**config.mk**
```make
export PLATFORM = ihp-sg13g2
export DESIGN_NAME = led_matrix_scanner
export DESIGN_NICKNAME = d
export VERILOG_FILES = /design/src/rtl/led_matrix_scanner.sv
export SDC_FILE = /design/constraint.sdc
export NUM_CORES = 1
export LEC_CHECK = 0
export BUFFER_PORTS_ARGS = -buffer_cell sg13g2_buf_1
export CORE_MARGIN = 22
export CORE_UTILIZATION = 41
export CTS_CLUSTER_DIAMETER = 200
export DETAILED_ROUTE_END_ITERATION = 10
export PLACE_DENSITY_LB_ADDON = 0.15
export SYNTH_ARGS = -nofsm -noshare
export SYNTH_HDL_FRONTEND = slang
export SYNTH_SLANG_ARGS = --single-unit
```
**constraint.sdc**
```tcl
create_clock -name CLK -period 2.9 [get_ports CLK]
set_input_delay 0.58 -clock CLK [delete_from_list [all_inputs] [get_ports CLK]]
set_output_delay 0.58 -clock CLK [all_outputs]
set_load 0.02 [all_outputs]
```
**src/rtl/led_matrix_scanner.sv**
```systemverilog
// led_matrix_scanner
//
// Double-buffered 8x8 RGB LED matrix column scanner. The producer fills the
// back bank one column at a time and requests a swap. The banks flip only at
// the frame boundary (terminal count of column 7). The front bank is then
// multiplexed onto the active-low DATA_R/G/B row lines, with COMM selecting
// the column.
//
// Optional feature (compile-time macro MATRIX_BLANK_EN):
//   When defined, DATA_* is forced to 8'hFF for the first BLANK_CYCLES cycles
//   of every column. When undefined, front data is driven for the whole column.
//
// Parameters:
//   SCAN_DIV      CLK cycles per column (2..65535)
//   BLANK_CYCLES  dark cycles at the start of each column (< SCAN_DIV),
//                 used only with MATRIX_BLANK_EN
//
// Ports:
//   CLK, ResetN          clock, asynchronous active-low reset
//   wr_en, wr_col        back-bank column write strobe and column index
//   wr_r, wr_g, wr_b     active-low pixel bytes, bit n = row n
//   swap_req             request to present the back bank (coalescing)
//   swap_ack             pulse in the cycle the banks flip
//   frame_start          pulse in the cycle COMM goes from 7 to 0
//   DATA_R/G/B           registered active-low row drive
//   COMM                 registered active column
//   enable               driver enable, high from the first edge after reset

module led_matrix_scanner #(
    parameter int unsigned SCAN_DIV     = 50000,
    parameter int unsigned BLANK_CYCLES = 64
) (
    input  logic       CLK,
    input  logic       ResetN,
    input  logic       wr_en,
    input  logic [2:0] wr_col,
    input  logic [7:0] wr_r,
    input  logic [7:0] wr_g,
    input  logic [7:0] wr_b,
    input  logic       swap_req,
    output logic       swap_ack,
    output logic       frame_start,
    output logic [7:0] DATA_R,
    output logic [7:0] DATA_G,
    output logic [7:0] DATA_B,
    output logic [2:0] COMM,
    output logic       enable
);

`ifdef MATRIX_BLANK_EN
    localparam bit BlankEn = 1'b1;
`else
    localparam bit BlankEn = 1'b0;
`endif

    if (SCAN_DIV < 2 || SCAN_DIV > 65535 || (BlankEn && BLANK_CYCLES >= SCAN_DIV)) begin : g_bad_cfg
        $error("led_matrix_scanner: invalid SCAN_DIV / BLANK_CYCLES");
    end

    localparam logic [15:0] DivLast = 16'(SCAN_DIV - 1);
`ifdef MATRIX_BLANK_EN
    localparam logic [15:0] BlankLen = 16'(BLANK_CYCLES);
`endif

    // Two banks of 8 columns, each {R, G, B}.
    logic [23:0] bank_q [2][8];

    logic [15:0] div_q, div_d;
    logic [2:0]  col_q, col_d;
    logic        front_q, front_d;
    logic        pending_q, pending_d;
    logic [23:0] data_q, data_d;
    logic        ack_q, ack_d;
    logic        frame_start_q, frame_start_d;
    logic        enable_q;

    logic        tc;
    logic        flip;
    logic [23:0] pix;

    always_comb begin
        tc        = (div_q == DivLast);
        flip      = tc && (col_q == 3'd7) && pending_q;
        div_d     = tc ? 16'd0 : div_q + 16'd1;
        col_d     = tc ? col_q + 3'd1 : col_q;
        front_d   = front_q ^ flip;
        // A request in the flip cycle re-arms pending for the next boundary.
        pending_d = swap_req | (pending_q & ~flip);

        // Both pulses are registered, so predict the terminal cycle of column 7.
        frame_start_d = (div_d == DivLast) && (col_d == 3'd7);
        ack_d         = frame_start_d && pending_d;

        pix = bank_q[front_d][col_d];
        // A write in the flip cycle lands in the bank about to become front;
        // forward it so the new column 0 never shows the stale word.
        if (wr_en && flip && (wr_col == col_d)) begin
            pix = {wr_r, wr_g, wr_b};
        end

`ifdef MATRIX_BLANK_EN
        data_d = (div_d < BlankLen) ? 24'hFF_FFFF : pix;
`else
        data_d = pix;
`endif
    end

    always_ff @(posedge CLK or negedge ResetN) begin
        if (!ResetN) begin
            for (int b = 0; b < 2; b++) begin
                for (int c = 0; c < 8; c++) begin
                    bank_q[b][c] <= 24'hFF_FFFF;
                end
            end
        end else if (wr_en) begin
            // Writes always target the bank that is back in this cycle.
            bank_q[~front_q][wr_col] <= {wr_r, wr_g, wr_b};
        end
    end

    always_ff @(posedge CLK or negedge ResetN) begin
        if (!ResetN) begin
            div_q         <= 16'd0;
            col_q         <= 3'd0;
            front_q       <= 1'b0;
            pending_q     <= 1'b0;
            data_q        <= 24'hFF_FFFF;
            ack_q         <= 1'b0;
            frame_start_q <= 1'b0;
            enable_q      <= 1'b0;
        end else begin
            div_q         <= div_d;
            col_q         <= col_d;
            front_q       <= front_d;
            pending_q     <= pending_d;
            data_q        <= data_d;
            ack_q         <= ack_d;
            frame_start_q <= frame_start_d;
            enable_q      <= 1'b1;
        end
    end

    assign DATA_R      = data_q[23:16];
    assign DATA_G      = data_q[15:8];
    assign DATA_B      = data_q[7:0];
    assign COMM        = col_q;
    assign swap_ack    = ack_q;
    assign frame_start = frame_start_q;
    assign enable      = enable_q;

endmodule

```
==> results of run 1 <==
## placed cells by master (no fill, tap or decap), drive strengths merged
cell type  instances
nand4             25
inv               32
xor2               6
nor2             125
nand3             22
mux2             141
nand2            360
o21ai            425
and3               2
and4               3
dfrbpq           432
xnor2             12
nand2b            24
a21o               1
buf              451
tiehi              1
nor3               9
or2               26
nor2b             26
nand3b             1
nor4               3
and2               1
mux4               8
a21oi            106
or4               24
## critical path: cells and delay by family (launching register included)
| family | cells | cell delay, ns |
|---|---|---|
| xor gates and xnor gates | 1 | 0.39 |
| muxes | 1 | 0.20 |
| buffers and inverters | 3 | 0.68 |
| DFF | 1 | 0.20 |
| and+or+nand+nor | 6 | 0.88 |
## flip-flops by register name (all words and copies together) (netlist names)
register,count
COMM,3
bank_q,384
frame_start,1
data_q,24
div_q,16
swap_ack,1
front_q,1
pending_q,1
enable,1
## routing by layer
metal / vias to the layer above / share of wire
Metal1: 7660 / -
Metal2: 7302 / 0.54
Metal3: 201 / 0.44
Metal4: 0 / 0.017
Metal5: - / 0
## cell type report
cell class	instances	area, sq um	area share
flip-flops and latches	432	21200	0.523
multi-input cells	1350	13200	0.327
clock buffers	65	2950	0.0728
repair buffers	386	2960	0.0731
inverters	32	185	0.00457
tie cells	1	7.26	0.000179
## report_power, final
group	switching, uW	internal [uW]
clock	1750	3260
combinational	375	268
sequential	154	8670
## cell families (layout without fill, tap and decap cells)
group	count (synthesis)	after routing	synth area share
AOI/OAI and AO/OA	532	532	0.132
xor gates and xnor gates	18	18	0.00716
buffers and inverters	249	483	0.0579
DFF	432	432	0.580
muxes	149	149	0.0784
other	1	1	0.000199
and+or+nand+nor	651	651	0.144
## per-stage QoR
step / hold WS [ns] / instances / total power [uW] / worst slack (ns) / instance area, sq um
detailed placement: 0.274 / 2201 / 9540 / 0.411 / 37500
CTS: 0.282 / 2266 / 14500 / 0.387 / 40500
global placement: 0.270 / 2201 / 9510 / 0.461 / 37500
floorplan: 0.260 / 2032 / 9260 / 1.17 / 36500
finish: 0.279 / 2266 / 14500 / 0.409 / 40500
global route: 0.287 / 2266 / 14800 / 0.217 / 40500
## worst max path at each step
stage                          from  slack (ns)  depth (start not counted)         end
final                     div_q[13]        0.41                         11  data_q[17]
after global placement    div_q[13]        0.46                         11  data_q[17]
after floorplan           div_q[11]        1.17                         12  data_q[16]
after detailed placement  div_q[13]        0.41                         11  data_q[17]
after CTS                 div_q[13]        0.39                         11  data_q[17]
after global routing      div_q[13]        0.22                         11  data_q[17]
==> impl_metrics.tcl, run 1 <==
set metrics [dict create \
    status "finished clean" \
    finalWirelength_mm 77.8 \
    grt_start_max_net_pins 9 \
    drv_slew 0 \
    gr-usage-metal4 0.000109 \
    die_y_um 342 \
    n_fill_cell 5139 \
    cts.sinks 432 \
    hold_start "bank_q[329]" \
    hold-path-cell-count 2 \
    synth.distinct_cells 33 \
    core-area_sq_um 87900 \
    worstPathCellList "nor4_2, nand4_1, nor4_2, xnor2_1, buf_8, buf_1, buf_1, mux2_1, nor2_1, or4_1, nand4_1" \
    cts_resized 0 \
    fmax_mhz 401 \
    synth_warnings 1 \
    grt_pass1_vias 15700 \
    dr_wl_metal4_mm 1.33 \
    ant_nets 0 \
    track_usage 0.0860 \
    r2r_setup_slack_ns 0.41 \
    first_pass_iters 5 \
    power_density_nw_per_um2 358 \
    cts_setup_buffers 0 \
    dieArea_sq_um 117000 \
    areaGrowthSynthToFinish_pct 10.9 \
    setup_viol 0 \
    num_antenna_cells 0 \
    fin_crit_sh 0.859 \
    synth_flop_cell "dfrbpq_1" \
    worstReg2RegEnd "data_q[17]" \
    grt_overflow 0 \
    synth_area_leader_cell "dfrbpq_1" \
    skew_ns 0.00889 \
    start_util 0.415 \
    min_to "bank_q[329]" \
    antenna_found_initial 1 \
    r2r_cells 11 \
    worstPathArrival_ns 2.64 \
    post_drt_wl_per_cell_um 34.3 \
    synthMostInstantiatedCell "dfrbpq_1" \
    leakage_uw 3.20 \
    drive_above_1_share 0.0516 \
    finish.utilization 0.461 \
    drt_iter0_drc 628 \
    cts_buffers 63 \
    clk_latency_ns 0.29 \
    critPathMaxStageDelay_ns 0.39 \
    startpoint_type "register" \
    wl_metal3_mm 34.3 \
    die_x_um 342 \
    nWellTaps 0 \
    vias 15200 \
    grt_first_pass_wirelength_mm 117 \
    synth_area_per_cell_sq_um 18.0 \
    synth_area_leaders "dfrbpq_1 (58%), o21ai_1 (11%), nand2_1 (7.1%), mux2_1 (7.0%), buf_1 (3.4%)" \
    slew_headroom 0.785 \
    drc_errors 0 \
    fin_crit_ns 2.49 \
    root_buffer "buf_16" \
    num_rows 78 \
    peakVddDrop_mv 17.5 \
    h-tree-depth 3 \
    critPathMaxFanout 8 \
    cts_hold_buf 0 \
    use_metal2 0.213 \
    rsz0062_at_grt "false" \
    use_metal3 0.139 \
    synth-seq-cells 432 \
    tightest_slew_ns 0.539 \
    cts_tree "done" \
    r2r-start "div_q[13]" \
    netlist_area_sq_um 36500 \
    cts_buffer_depth 3 \
    syn-instance-count 2032 \
    ios 61 \
    hold_class "reg2reg" \
    clkTransAtPathRegs_ns 0.02 \
    port_buffers 60 \
    busiest_layer "Metal2" \
    ys_seq_area_frac 0.580 \
    worstSetupEndpointType "register" \
    drv_fanout 0 \
    synth_top_area_frac 0.580 \
    gp_congestion 0.482 \
    dpl.hpwl_mm 59.5 \
    viasPerCell 6.69 \
    wl_metal2_mm 42.2 \
    setup_tns_ns 0 \
    max_cap_violations 0 \
    hold_viol_final 0 \
    nNetsFinal 2297 \
    ys_top_cells_by_count "dfrbpq_1 (432), o21ai_1 (425), nand2_1 (359)" \
    slowest_stage "xnor2_1" \
    syn-num-nets 2063 \
    crit_type "reg2reg" \
    crit_required_ns 3.05 \
]
Power figures use the tool's default switching activity.
==> run 2: changes to the inputs <==
--- a/config.mk
+++ b/config.mk
@@ -6,6 +6,7 @@
 export NUM_CORES = 1
 export LEC_CHECK = 0
 export BUFFER_PORTS_ARGS = -buffer_cell sg13g2_buf_1
+export CORE_ASPECT_RATIO = 0.7
 export CORE_MARGIN = 22
 export CORE_UTILIZATION = 41
 export CTS_CLUSTER_DIAMETER = 200
==> run 2 against run 1 <==
Against the previous run:
- final cell count about the same
- maximum frequency decreased by 8.5%
- register-to-register slack got worse by 0.23 ns
- design area about the same
- via count increased by 0.23%
- first-iteration DRC count increased by 13%
- worst hold slack about the same
- non-clock buffer count increased by 1
- power increased by 0.25%
- sequential share of layout area about the same
- largest cell class unchanged
- highest routed layer unchanged
==> impl_metrics.tcl, run 2 (same netlist as run 1, synthesis figures left out) <==
set metrics [dict create \
    hold_viol_final 0 \
    grt_overflow 0 \
    ios 61 \
    dpl.hpwl_mm 59.8 \
    critPathMaxFanout 8 \
    dieArea_sq_um 118000 \
    r2r_setup_slack_ns 0.18 \
    die_x_um 401 \
    nWellTaps 0 \
    crit_type "reg2reg" \
    hold-path-cell-count 2 \
    hold_start "bank_q[291]" \
    drv_slew 0 \
    fmax_mhz 367 \
    largest_registers "bank_q x384, data_q x24, div_q x16" \
    peakVddDrop_mv 8.06 \
    areaGrowthSynthToFinish_pct 10.9 \
    cts_tree "done" \
    cts.sinks 432 \
    nNetsFinal 2298 \
    h-tree-depth 3 \
    root_buffer "buf_16" \
    num_rows 65 \
    worst_slack_ns 0.177 \
    final_cell_mix "dfrbpq_1 (432), o21ai_1 (425), nand2_1 (359), buf_1 (343), mux2_1 (141)" \
    cts_resized 0 \
    post_drt_wl_per_cell_um 34.5 \
    drt_iter0_drc 710 \
    leakage_uw 3.18 \
    finalWirelength_mm 78.2 \
    clk_latency_ns 0.29 \
    cts_buffer_depth 3 \
    grt_start_max_net_pins 9 \
    drv_fanout 0 \
    vias 15200 \
    max_cap_violations 0 \
    finalNonFillerCells 2267 \
    total_power_uw 14500 \
    cts_hold_buf 0 \
    place_inst 2202 \
    start_util 0.417 \
    cts_setup_buffers 0 \
    tightest_slew_ns 0.635 \
    first_pass_iters 4 \
    antenna_found_initial 1 \
    min_to "bank_q[291]" \
    status "finished clean" \
    gp_congestion 0.476 \
    skew_ns 0.00810 \
    busiest_layer "Metal2" \
    num_antenna_cells 0 \
    use_metal2 0.202 \
    worstPathArrival_ns 2.90 \
    setup_tns_ns 0 \
    crit_required_ns 3.07 \
    largest-register "bank_q" \
    grt_first_pass_wirelength_mm 118 \
    drc_errors 0 \
    viasPerCell 6.70 \
    power_density_nw_per_um2 359 \
    die_y_um 294 \
    track_usage 0.0864 \
    worstReg2RegEnd "data_q[19]" \
    port_buffers 60 \
    r2r-start "div_q[13]" \
    whs_ns 0.279 \
    r2r_cells 10 \
    use_metal3 0.148 \
    final_common_cell "dfrbpq_1" \
    cts_buffers 63 \
    hold_class "reg2reg" \
    slew_headroom 0.747 \
    gr-usage-metal4 0.000254 \
    drive_above_1_share 0.0507 \
    fin_crit_ns 2.72 \
    rsz0062_at_grt "false" \
    ant_nets 0 \
    grt_pass1_vias 15900 \
    startpoint_type "register" \
    largest_reg_flops 384 \
    clkTransAtPathRegs_ns 0.03 \
    pre_cts_ws_ns 0.214 \
    core-area_sq_um 87500 \
    worstSetupEndpointType "register" \
    setup_viol 0 \
    fin_crit_sh 0.939 \
]
-- run 2: cell types whose count changed in the layout (fill, tap and decap cells not counted), sizes merged --
cell	before	now
buf	451	452
-- run 2: power breakdown --
| group | internal, uW | switching [uW] | total, uW |
|---|---|---|---|
| sequential | 8670 | 158 | 8830 |
| combinational | 269 | 378 | 646 |
| clock | 3260 | 1780 | 5040 |
-- run 2: per-layer routing --
metal   wire length [um]  part of all wire
Metal5                 0                 0
Metal4              1290             0.016
Metal3             36700              0.47
Metal2             40200              0.51
-- run 2: worst max path at each step --
stage | to | slack, ns | start
after detailed placement | data_q[19] | 0.21 | div_q[13]
after global routing | data_q[19] | 0.02 | div_q[11]
final | data_q[19] | 0.18 | div_q[13]
after CTS | data_q[19] | 0.21 | div_q[13]
after floorplan | data_q[16] | 1.17 | div_q[11]
after global placement | data_q[15] | 0.32 | wr_en
-- run 2: final cells by class --
type	instances	area (sq um)
clock buffers	65	2950
repair buffers	387	2950
flip-flops and latches	432	21200
fillers	5088	47000
inverters	32	185
multi-input cells	1350	13200
tie cells	1	7.26
-- run 2: per-stage QoR --
step                area (sq um)   util
floorplan                  36500      -
CTS                        40500  0.462
detailed placement         37500  0.429
global route               40500  0.462
global placement           37500  0.429
finish                     40500  0.462
-- run 2: worst max-delay path, cell delays in order (launching register included) --
cell      delay [ns]
dfrbpq_1        0.20
nor4_2          0.19
nand4_1         0.22
buf_1           0.16
nor3_1          0.18
xnor2_1         0.44
nand3b_1        0.68
buf_1           0.29
a21oi_1         0.12
o21ai_1         0.08
nand4_1         0.05
==> run 3: changes to the inputs <==
--- a/config.mk
+++ b/config.mk
@@ -6,10 +6,12 @@
 export NUM_CORES = 1
 export LEC_CHECK = 0
 export BUFFER_PORTS_ARGS = -buffer_cell sg13g2_buf_1
+export CELL_PAD_IN_SITES_DETAIL_PLACEMENT = 1
+export CELL_PAD_IN_SITES_GLOBAL_PLACEMENT = 2
 export CORE_ASPECT_RATIO = 0.7
 export CORE_MARGIN = 22
 export CORE_UTILIZATION = 41
-export CTS_CLUSTER_DIAMETER = 200
+export CTS_CLUSTER_DIAMETER = 100
 export DETAILED_ROUTE_END_ITERATION = 10
 export PLACE_DENSITY_LB_ADDON = 0.15
 export SYNTH_ARGS = -nofsm -noshare
==> run 3 against run 2 <==
Against the previous run:
- clock-buffer cell count unchanged
- critical endpoint unchanged
- first-iteration DRC count is 21% lower
- worst hold slack worse by 0.00069 ns
- critical path depth is the same
- final cell count grew 0.66%
- maximum frequency grew 3.4%
- design area up 0.46%
- largest cell class unchanged
- sequential share of layout area shrank 0.24 points
- die area stayed put
==> impl_metrics.tcl, run 3 (same netlist as run 1, synthesis figures left out) <==
set metrics [dict create \
    finalWirelength_mm 84.8 \
    grt_pass1_vias 16600 \
    num_antenna_cells 0 \
    cts_tree "done" \
    min_to "bank_q[182]" \
    antenna_found_initial 1 \
    setup_viol 0 \
    clkTransAtPathRegs_ns 0.03 \
    largest-register "bank_q" \
    critPathMaxFanout 6 \
    grt_start_max_net_pins 9 \
    setup_tns_ns 0 \
    gp_congestion 0.474 \
    max_cap_violations 0 \
    pre_cts_ws_ns 0.00374 \
    worstReg2RegEnd "data_q[17]" \
    crit_type "in2reg" \
    r2r_cells 11 \
    die_y_um 294 \
    dieArea_sq_um 118000 \
    worstSetupEndpointType "register" \
    fmax_mhz 380 \
    ant_nets 0 \
    cts_buffers 63 \
    nNetsFinal 2313 \
    drc_errors 0 \
    skew_ns 0.00779 \
    drv_fanout 0 \
    crit_start "wr_en" \
    hold_class "reg2reg" \
    crit_required_ns 3.04 \
    clk_latency_ns 0.29 \
    first_pass_iters 4 \
    slew_headroom 0.764 \
    startpoint_type "primary input" \
    port_buffers 60 \
    nWellTaps 0 \
    drive_above_1_share 0.0574 \
    tightest_slew_ns 0.592 \
    num_rows 65 \
    core-area_sq_um 87500 \
    dpl_cell_area_sq_um 37700 \
    final_common_cell "dfrbpq_1" \
    worstPathArrival_ns 2.78 \
    vias 15200 \
    largest_registers "bank_q x384, data_q x24, div_q x16" \
    r2r_setup_slack_ns 0.35 \
    fin_crit_ns 2.63 \
    rsz0062_at_grt "false" \
    design_area_sq_um 40700 \
    grt_first_pass_wirelength_mm 127 \
    finish.utilization 0.465 \
    place_inst 2217 \
    start_util 0.417 \
    cts.sinks 432 \
    track_usage 0.0933 \
    h-tree-depth 3 \
    cts_resized 0 \
    hold_viol_final 0 \
    final_cell_mix "dfrbpq_1 (432), o21ai_1 (425), nand2_1 (359), buf_1 (342), mux2_1 (141)" \
    hold_start "bank_q[182]" \
    status "finished clean" \
    root_buffer "buf_16" \
    cts_buffer_depth 3 \
    cts_setup_buffers 0 \
    dpl.hpwl_mm 64.0 \
    worst_slack_ns 0.266 \
    power_density_nw_per_um2 357 \
    finalNonFillerCells 2282 \
    areaGrowthSynthToFinish_pct 11.4 \
    viasPerCell 6.67 \
    ios 61 \
    grt_overflow 0 \
    die_x_um 401 \
    drt_iter0_drc 558 \
    leakage_uw 2.99 \
    hold-path-cell-count 2 \
    post_drt_wl_per_cell_um 37.1 \
    peakVddDrop_mv 6.33 \
    drv_slew 0 \
    cts_hold_buf 0 \
    largest_reg_flops 384 \
    r2r-start "div_q[11]" \
    fin_crit_sh 0.908 \
]
[run 3: changes by cell type in the layout (fill, tap and decap cells not counted), sizes merged]
cell	before	now
buf	452	467
[run 3: final cells by class]
type,count,area [sq um]
fill,5670,46800
inverter,32,185
multi-input combinational,1350,13200
timing repair buffer,402,3130
sequential,432,21200
tie,1,7.26
clock buffer,65,2950
[run 3: where the power goes]
part | internal [uW] | switching (uW)
logic | 270 | 381
clock network | 3260 | 1780
registers | 8670 | 165
total | 12200 | 2330
[run 3: worst max path at each step]
stage                     slack [ns]  cells past startpoint         end
after detailed placement       0.004                     10  data_q[19]
after global routing            0.03                     10  data_q[19]
after global placement          0.06                     10  data_q[19]
final                           0.27                     10  data_q[19]
after CTS                       0.21                     11   data_q[4]
after floorplan                 1.17                     12  data_q[16]
[run 3: routing by layer]
| metal | global-route usage | wire length [um] | up-vias |
|---|---|---|---|
| Metal1 | - | - | 7702 |
| Metal2 | 0.219 | 44000 | 7383 |
| Metal3 | 0.159 | 39300 | 144 |
| Metal4 | 0.000979 | 1470 | 2 |
| Metal5 | 0 | 19 | - |
[run 3: critical path: stages]
cell and delay (ns):
buf_1 0.07, nor2b_1 0.27, nand2b_1 0.15, nor2_1 0.30, nand4_1 0.48, nand3b_1 0.38, buf_1 0.28, a21oi_1 0.08
o21ai_1 0.06, nand4_1 0.13
[run 3: per-stage QoR]
step	total power [uW]	hold WS, ns
floorplan	9260	0.260
global placement	9510	0.270
detailed placement	9550	0.274
CTS	14600	0.281
global route	14900	0.291
finish	14500	0.278
